File: config.mk
export PLATFORM = asap7
export DESIGN_NAME = hazard_stall_ctrl
export DESIGN_NICKNAME = d
export VERILOG_FILES = /design/src/rtl/hazard_stall_ctrl.sv
export SDC_FILE = /design/constraint.sdc
export NUM_CORES = 1
export LEC_CHECK = 0
export ABC_AREA = 1
export BUFFER_PORTS_ARGS = -buffer_cell BUFx2_ASAP7_75t_R
export CAP_MARGIN = 5
export CORE_ASPECT_RATIO = 0.7
export CORE_MARGIN = 0.75
export CORE_UTILIZATION = 40
export CORNER = BC
export CTS_CLUSTER_DIAMETER = 10
export DETAILED_ROUTE_END_ITERATION = 7
export GPL_ROUTABILITY_DRIVEN = 0
export PLACE_DENSITY = 0.66
export SLEW_MARGIN = 20
export SYNTH_ARGS = -nofsm -noshare
export SYNTH_HDL_FRONTEND = slang
export SYNTH_SLANG_ARGS = --single-unit
File: constraint.sdc
# times in ps, capacitances in fF
create_clock -name clk -period 275 [get_ports clk]
set_input_delay 41.25 -clock clk [delete_from_list [all_inputs] [get_ports clk]]
set_output_delay 41.25 -clock clk [all_outputs]
set_load 1 [all_outputs]
File: src/rtl/hazard_stall_ctrl.sv
// Purpose: pipeline stall/flush control covering load-use bubbles, EX jump flushes and interrupt sequencing.
// Latency: outputs are combinational from registered state plus current inputs; state advances one step per clk.
// Backpressure: holds PC and IF/ID while stalled; int_req is held until the int_ack pulse. Optional macro HAZ_PERF_CNT_EN adds stall/flush counters.
module hazard_stall_ctrl #(
  parameter int LOAD_STALL_CYCLES = 1,
  parameter int INT_DRAIN_CYCLES  = 2
) (
  input  logic       clk,
  input  logic       reset,
  input  logic       ex_mem_read,
  input  logic       ex_reg_write,
  input  logic [2:0] ex_rdst,
  input  logic [2:0] id_rsrc,
  input  logic [2:0] id_rdst,
  input  logic       id_uses_rsrc,
  input  logic       id_uses_rdst,
  input  logic       ex_is_jmp,
  input  logic       int_req,
  output logic       pc_stall,
  output logic       if_id_stall,
  output logic       id_ex_stall,
  output logic       if_id_flush,
  output logic       id_ex_flush,
  output logic       int_inject,
  output logic [1:0] int_phase,
  output logic       int_ack
`ifdef HAZ_PERF_CNT_EN
  ,
  output logic [15:0] stall_count,
  output logic [15:0] flush_count
`endif
);

  typedef enum logic [2:0] {
    S_IDLE      = 3'd0,
    S_LD_STALL  = 3'd1,
    S_INT_DRAIN = 3'd2,
    S_INT_PC    = 3'd3,
    S_INT_FLAGS = 3'd4,
    S_INT_VEC   = 3'd5
  } state_t;

  // With a single bubble the LD_STALL state is never entered, so its reload is unused.
  localparam logic [3:0] LD_RELOAD    = (LOAD_STALL_CYCLES > 1) ? 4'(LOAD_STALL_CYCLES - 2) : 4'd0;
  localparam logic [3:0] DRAIN_RELOAD = 4'(INT_DRAIN_CYCLES - 1);

  state_t     state;
  state_t     state_nxt;
  logic [3:0] cnt;
  logic [3:0] cnt_nxt;
  logic       hz;

  assign hz = ex_mem_read & ex_reg_write &
              ((id_uses_rsrc & (id_rsrc == ex_rdst)) | (id_uses_rdst & (id_rdst == ex_rdst)));

  // State and bubble/drain counter register.
  always_ff @(posedge clk) begin
    if (reset) begin
      state <= S_IDLE;
      cnt   <= 4'd0;
    end else begin
      state <= state_nxt;
      cnt   <= cnt_nxt;
    end
  end

  // Next state and outputs; jump beats interrupt beats load-use, reset forces everything low.
  always_comb begin
    state_nxt   = state;
    cnt_nxt     = cnt;
    pc_stall    = 1'b0;
    if_id_stall = 1'b0;
    id_ex_stall = 1'b0;
    if_id_flush = 1'b0;
    id_ex_flush = 1'b0;
    int_inject  = 1'b0;
    int_phase   = 2'b00;
    int_ack     = 1'b0;

    case (state)
      S_IDLE: begin
        if (ex_is_jmp) begin
          if_id_flush = 1'b1;
          id_ex_flush = 1'b1;
        end else if (int_req) begin
          // The pending load (if any) finishes while fetch drains.
          state_nxt = S_INT_DRAIN;
          cnt_nxt   = DRAIN_RELOAD;
        end else if (hz) begin
          pc_stall    = 1'b1;
          if_id_stall = 1'b1;
          id_ex_flush = 1'b1;
          if (LOAD_STALL_CYCLES > 1) begin
            state_nxt = S_LD_STALL;
            cnt_nxt   = LD_RELOAD;
          end
        end
      end

      S_LD_STALL: begin
        if (ex_is_jmp) begin
          if_id_flush = 1'b1;
          id_ex_flush = 1'b1;
          state_nxt   = S_IDLE;
          cnt_nxt     = 4'd0;
        end else begin
          pc_stall    = 1'b1;
          if_id_stall = 1'b1;
          id_ex_flush = 1'b1;
          if (cnt == 4'd0) begin
            state_nxt = S_IDLE;
          end else begin
            cnt_nxt = cnt - 4'd1;
          end
        end
      end

      S_INT_DRAIN: begin
        if (ex_is_jmp) begin
          // A late jump refills the front end, so the drain restarts.
          if_id_flush = 1'b1;
          id_ex_flush = 1'b1;
          cnt_nxt     = DRAIN_RELOAD;
        end else begin
          pc_stall    = 1'b1;
          if_id_flush = 1'b1;
          if (cnt == 4'd0) begin
            state_nxt = S_INT_PC;
          end else begin
            cnt_nxt = cnt - 4'd1;
          end
        end
      end

      S_INT_PC: begin
        pc_stall    = ~ex_is_jmp;
        if_id_flush = 1'b1;
        id_ex_flush = ex_is_jmp;
        int_inject  = 1'b1;
        int_phase   = 2'b01;
        state_nxt   = S_INT_FLAGS;
      end

      S_INT_FLAGS: begin
        pc_stall    = ~ex_is_jmp;
        if_id_flush = 1'b1;
        id_ex_flush = ex_is_jmp;
        int_inject  = 1'b1;
        int_phase   = 2'b10;
        state_nxt   = S_INT_VEC;
      end

      S_INT_VEC: begin
        if_id_flush = ex_is_jmp;
        id_ex_flush = ex_is_jmp;
        int_phase   = 2'b11;
        int_ack     = 1'b1;
        state_nxt   = S_IDLE;
        cnt_nxt     = 4'd0;
      end

      default: begin
        state_nxt = S_IDLE;
        cnt_nxt   = 4'd0;
      end
    endcase

    if (reset) begin
      pc_stall    = 1'b0;
      if_id_stall = 1'b0;
      id_ex_stall = 1'b0;
      if_id_flush = 1'b0;
      id_ex_flush = 1'b0;
      int_inject  = 1'b0;
      int_phase   = 2'b00;
      int_ack     = 1'b0;
    end
  end

`ifdef HAZ_PERF_CNT_EN
  // Saturating counts of stalled cycles and flushing cycles.
  always_ff @(posedge clk) begin
    if (reset) begin
      stall_count <= 16'd0;
      flush_count <= 16'd0;
    end else begin
      if (pc_stall && (stall_count != 16'hFFFF)) begin
        stall_count <= stall_count + 16'd1;
      end
      if ((if_id_flush || id_ex_flush) && (flush_count != 16'hFFFF)) begin
        flush_count <= flush_count + 16'd1;
      end
    end
  end
`endif

endmodule

==> results.toml, run 1 <==
[run_status]
status = "completed"

[placement]
port_buffers = 24
hpwl_um = 182
preCtsSetupSlack_ps = 63.2

[timing]
worstMarginPinSlew_ps = 83.5
fin_ws_ps = 32.1
fmax_mhz = 4120
setup-violations-final = 0
hold_viol_final = 0
hold_ws_ps = 29.7
period_share_pct = 88.3
rsz0062_at_grt = "false"
relSlewSlack_pct = 73.9
fin_skew_ps = 1.54
slew_viol_final = 0
fin_crit_ps = 243
tns_ps = 0

[floorplan]
start_util_pct = 40.9
top_level_ports = 26
rows = 17
die_h_um = 6.15
core_um2 = 30.2
dieWidth_um = 8.15
die_area_um2 = 50.1

[critical_path]
cp_slowest_cell = "DFFHQNx1"
path_buf_inv = 2
path_cells = "INVx4 > NAND2x1 > OAI22x1 > AND2x2 > BUFx2"
worstSetupPathType = "register to output pin"
endpoint_kind = "output pin"
max_stage_delay_ps = 62
crit_path_start_kind = "register"
regToRegEndpoint = "cnt[0]$_SDFFE_PP0P_"
worstRegToRegCells = 6
path_max_fanout = 7
cp.arrival_ps = 202
crit_cells = 5
rrSetupSlack_ps = 95
crit_family = "flip-flops"
r2r_start = "state[1]$_SDFFE_PP0P_"
required_ps = 234

[pwr]
combPwrFrac_pct = 66.3
power.leakage_nw = 8.49
max-vdd-ir-drop_mv = 4.26
internal-power_mw = 0.168
seqPwrFrac_pct = 24.0
power.switching_mw = 0.186
p_per_area_mw_per_mm2 = 24000
power.share.clock_pct = 9.7
sw_frac_of_total_pct = 52.6

[clock_tree]
clockRootBuffer = "BUFx2"
clock_latency_ps = 28
cts_resized = 0
hold_buffers = 0
htreeDepth = 1
cts-buffers-inserted = 3
cts.sinks = 7
post-cts-setup-buffers = 0
clk_pin_slew_worst_paths_ps = 12
cts_tree = "done"
cts_buffer_depth = 2

[route]
ant_nets = 0
first_pass_iters = 2
routed_wl_um = 213
drc = 0
avgRoutedWirePerCell_um = 1.31
drt_iter0_markers = 16
vias = 912
avgViaCountPerCell = 5.60

[logic_synthesis]
ys_ff_latch = 7
synth_comb_area_leader = "simple AND/OR/NAND/NOR gates"
syn_nets = 124
synth.avg_cell_area_um2 = 0.116
synth_area_um2 = 12.4
synthAdderAreaFrac_pct = 0
synthSimpleGateAreaFrac_pct = 37.4
synthTopCellsByArea = "DFFHQNx1, NAND2x1, AOI21x1"
synth_cell_types = 26
synth_top_area_share_pct = 16.5
ys.warnings.count = 1
seq_area_frac_synth_pct = 16.5
syn_inst = 107
yosysTopAreaCell = "DFFHQNx1"
synth_xor_area_share_pct = 7.78
synth_compound_area_share_pct = 25.7

[finish]
fillers = 170
drive_gt1_share_pct = 38.8
fin_nets = 147
num_antenna_cells = 0
area_delta_synth_final_pct = 19.1

[global_routing]
grtUsageTotal_pct = 6.01
grt_first_pass_wirelength_um = 370
grt_pass1_vias = 864
gr-total-overflow = 0
grt_max_degree = 9

[worst_hold_path]
min_from = "reset"
min_path_type = "primary input to register"
worst_hold_path.num_cells = 2
holdPathEnd = "cnt[1]$_SDFFE_PP0P_"

[flow_run]
maxCapViolations = 0
[flip-flops by register name (all words and copies together) (netlist names)]
register,cells
cnt,4
state,3
[cell usage after synthesis]
master / n
NAND2x1: 17
INVx1: 11
NOR2x1: 11
AOI21x1: 10
OAI21x1: 8
DFFHQNx1: 7
NAND3x1: 6
AND2x2: 5
XNOR2x2: 5
AOI211x1: 3
BUFx6f: 3
INVx2: 3
AND3x1: 2
BUFx2: 2
NOR2x2: 2
OA21x2: 2
AO21x1: 1
BUFx3: 1
INVx4: 1
INVx5: 1
NAND2x2: 1
NOR3x1: 1
OA211x2: 1
OAI22x1: 1
TIELOx1: 1
XOR2x2: 1
[worst max path at each step]
| stage | startpoint | to | slack (ps) |
|---|---|---|---|
| after floorplan | state[2]$_SDFFE_PP0P_ | id_ex_flush | 102 |
| after global placement | state[1]$_SDFFE_PP0P_ | int_inject | 63 |
| after detailed placement | state[1]$_SDFFE_PP0P_ | int_inject | 63 |
| after CTS | state[1]$_SDFFE_PP0P_ | int_inject | 31 |
| after global routing | state[1]$_SDFFE_PP0P_ | int_inject | 24 |
| final | state[1]$_SDFFE_PP0P_ | int_inject | 32 |
[power groups by stage]
stage	logic, mW	registers [mW]	clock network (mW)
3_3_place_gp	0.235	0.0863	0
6_report	0.235	0.0851	0.0343
3_5_place_dp	0.235	0.0863	0
2_1_floorplan	0.240	0.0677	0
5_1_grt	0.248	0.0864	0.0375
4_1_cts	0.236	0.0852	0.0353
[metrics by stage]
stage | cells | cell area (µm²) | utilization (%) | total power, mW
2_1_floorplan | 107 | 12.4 | - | 0.307
3_3_place_gp | 159 | 14.4 | 47.7 | 0.321
3_5_place_dp | 159 | 14.4 | 47.7 | 0.322
4_1_cts | 163 | 14.7 | 48.7 | 0.357
5_1_grt | 163 | 14.7 | 48.7 | 0.372
6_report | 163 | 14.7 | 48.7 | 0.354
[routing by layer]
metal	global-route usage (%)	wire length, µm	share of wire (%)
M4	3.22	22	10
M5	2.26	12	5.6
M2	13.0	82	38
M3	11.0	95	45
M6	0	0	0
M7	0	0	0
[area by class of cell]
cell class / instances / area, µm² / share of cell area [%]
tie: 1 / 0.0437 / 0.297
timing repair buffer: 24 / 1.75 / 11.9
multi-input combinational: 77 / 8.76 / 59.5
tap: 34 / 0.991 / 6.73
sequential: 7 / 2.04 / 13.9
clock buffer: 4 / 0.292 / 1.98
inverter: 16 / 0.846 / 5.74
[worst register-to-register path, stage delays in order, from the launching register on]
cell and delay [ps]:
DFFHQNx1 62, INVx4 17, NAND2x1 23, OAI22x1 32, OAI21x1 18, NAND2x1 11, AOI21x1 10
[layout by cell type, fill, tap and decap left out, types with 3 or more instances in the layout]
cell and count:
DFFHQNx1 7, INVx2 3, INVx1 11, BUFx2 28, NOR2x1 11, AOI211x1 3
NAND2x1 17, OAI21x1 8, NAND3x1 6, AND2x2 5, AOI21x1 10, XNOR2x2 5
[cells by family after synthesis]
kind of cell	count (synthesis)
XOR/XNOR	6
flip-flops	7
AND/OR/NAND/NOR	45
AO/OA/AOI/OAI	26
other	1
buffers and inverters	22
No activity file was read; power rests on OpenSTA's default activity.
==> run 2: changes to the inputs <==
--- a/config.mk
+++ b/config.mk
@@ -15,7 +15,7 @@
 export CTS_CLUSTER_DIAMETER = 10
 export DETAILED_ROUTE_END_ITERATION = 7
 export GPL_ROUTABILITY_DRIVEN = 0
-export PLACE_DENSITY = 0.66
+export PLACE_DENSITY_LB_ADDON = 0.05
 export SLEW_MARGIN = 20
 export SYNTH_ARGS = -nofsm -noshare
 export SYNTH_HDL_FRONTEND = slang
==> run 2 against run 1 <==
  * Critical path depth unchanged
  * Via count fell by 2.7%
  * Non-clock buffer count is the same
  * Combinational power about the same
  * Largest power group unchanged
  * Highest routed layer unchanged
==> results.toml, run 2 (synthesized netlist as in run 1, its figures left out) <==
[finish]
area_delta_synth_final_pct = 19.1
drive_gt1_share_pct = 38.8
most-common-layout-cells = "BUFx2, NAND2x1, INVx1, NOR2x1, AOI21x1"
reg_top3 = "cnt: 4 flops, state: 3 flops"
final_area_um2 = 14.7
layout.cells.non_filler = 163
top_register = "cnt"
final_common_cell = "BUFx2"
num_antenna_cells = 0
fin_nets = 147
largest_reg_flops = 4

[clock_tree]
cts_buffer_depth = 2
post-cts-setup-buffers = 0
cts_resized = 0
clk_pin_slew_worst_paths_ps = 11
clock_latency_ps = 27
cts_tree = "done"
hold_buffers = 0
clockRootBuffer = "BUFx2"
cts-buffers-inserted = 3
htreeDepth = 1
cts.sinks = 7

[route]
drc = 0
avgViaCountPerCell = 5.44
ant_nets = 0
routed_wl_um = 207
vias = 887
first_pass_iters = 2
avgRoutedWirePerCell_um = 1.27
drt_iter0_markers = 16

[floorplan]
die_area_um2 = 50.1
start_util_pct = 40.9
top_level_ports = 26
dieWidth_um = 8.15
core_um2 = 30.2
rows = 17
die_h_um = 6.15

[timing]
fmax_mhz = 4070
fin_crit_ps = 246
slew_viol_final = 0
fin_skew_ps = 1.15
worstMarginPinSlew_ps = 85.5
relSlewSlack_pct = 73.3
setup-violations-final = 0
period_share_pct = 89.4
hold_viol_final = 0
rsz0062_at_grt = "false"
fin_ws_ps = 29.3
tns_ps = 0

[placement]
hpwl_um = 175
port_buffers = 24
placed_area_um2 = 14.4
preCtsSetupSlack_ps = 61.6
place_inst = 159

[pwr]
power.leakage_nw = 8.49
total_power_mw = 0.354
max-vdd-ir-drop_mv = 4.02
p_per_area_mw_per_mm2 = 24100

[critical_path]
endpoint_kind = "output pin"
worstSetupPathType = "register to output pin"
path_max_fanout = 7
cp.arrival_ps = 204
crit_path_start_kind = "register"
required_ps = 234

[global_routing]
grtUsageTotal_pct = 5.58
grt_pass1_vias = 835
gr-total-overflow = 0
grt_max_degree = 9
grt_first_pass_wirelength_um = 349

[worst_hold_path]
min_path_type = "primary input to register"

[run_status]
status = "completed"

[flow_run]
maxCapViolations = 0
## run 2: cell counts in the layout (fill, tap and decap cells not counted)
Identical to the previous run, type by type.
## run 2: layout make-up
| type | instances | area [µm²] |
|---|---|---|
| clock buffers | 4 | 0.292 |
| fillers | 176 | 15.5 |
| inverters | 16 | 0.846 |
| multi-input cells | 77 | 8.76 |
| flip-flops and latches | 7 | 2.04 |
| well taps | 34 | 0.991 |
| tie cells | 1 | 0.0437 |
| repair buffers | 24 | 1.75 |
## run 2: worst max-delay path, stage by stage (launching register included)
cell and delay, ps:
DFFHQNx1 63, INVx4 17, NAND2x1 22, OAI22x1 32, AND2x2 27, BUFx2 14
## run 2: metrics by stage
| step | hold WS (ps) | util, % |
|---|---|---|
| final | 30.5 | 48.7 |
| after global routing | 29.8 | 48.7 |
| after detailed placement | 36.4 | 47.7 |
| after global placement | 35.4 | 47.7 |
| after CTS | 29.7 | 48.7 |
| after floorplan | 33.6 | - |
## run 2: path summary, 6_finish.rpt
path / from / to / slack [ps] / cells past startpoint
worst max register to register: state[1]$_SDFFE_PP0P_ / cnt[0]$_SDFFE_PP0P_ / 93 / 6
worst min-delay path: reset / cnt[1]$_SDFFE_PP0P_ / 31 / 2
worst min register to register: cnt[3]$_SDFFE_PP0P_ / cnt[3]$_SDFFE_PP0P_ / 36 / 1
worst max-delay path: state[1]$_SDFFE_PP0P_ / int_inject / 29 / 5
## run 2: routing by layer
metal | track usage, % | wire length (µm) | vias to the layer above
M1 | - | - | 380
M7 | 0 | 0 | -
M4 | 2.81 | 14 | 17
M3 | 9.99 | 92 | 44
M6 | 0 | 0 | 0
M5 | 1.03 | 6 | 0
M2 | 13.3 | 93 | 446
## run 2: power breakdown
part	switching [mW]	total, mW	internal, mW
Clock	0.0145	0.0336	0.0192
Combinational	0.144	0.235	0.0911
Sequential	0.0278	0.0856	0.0578
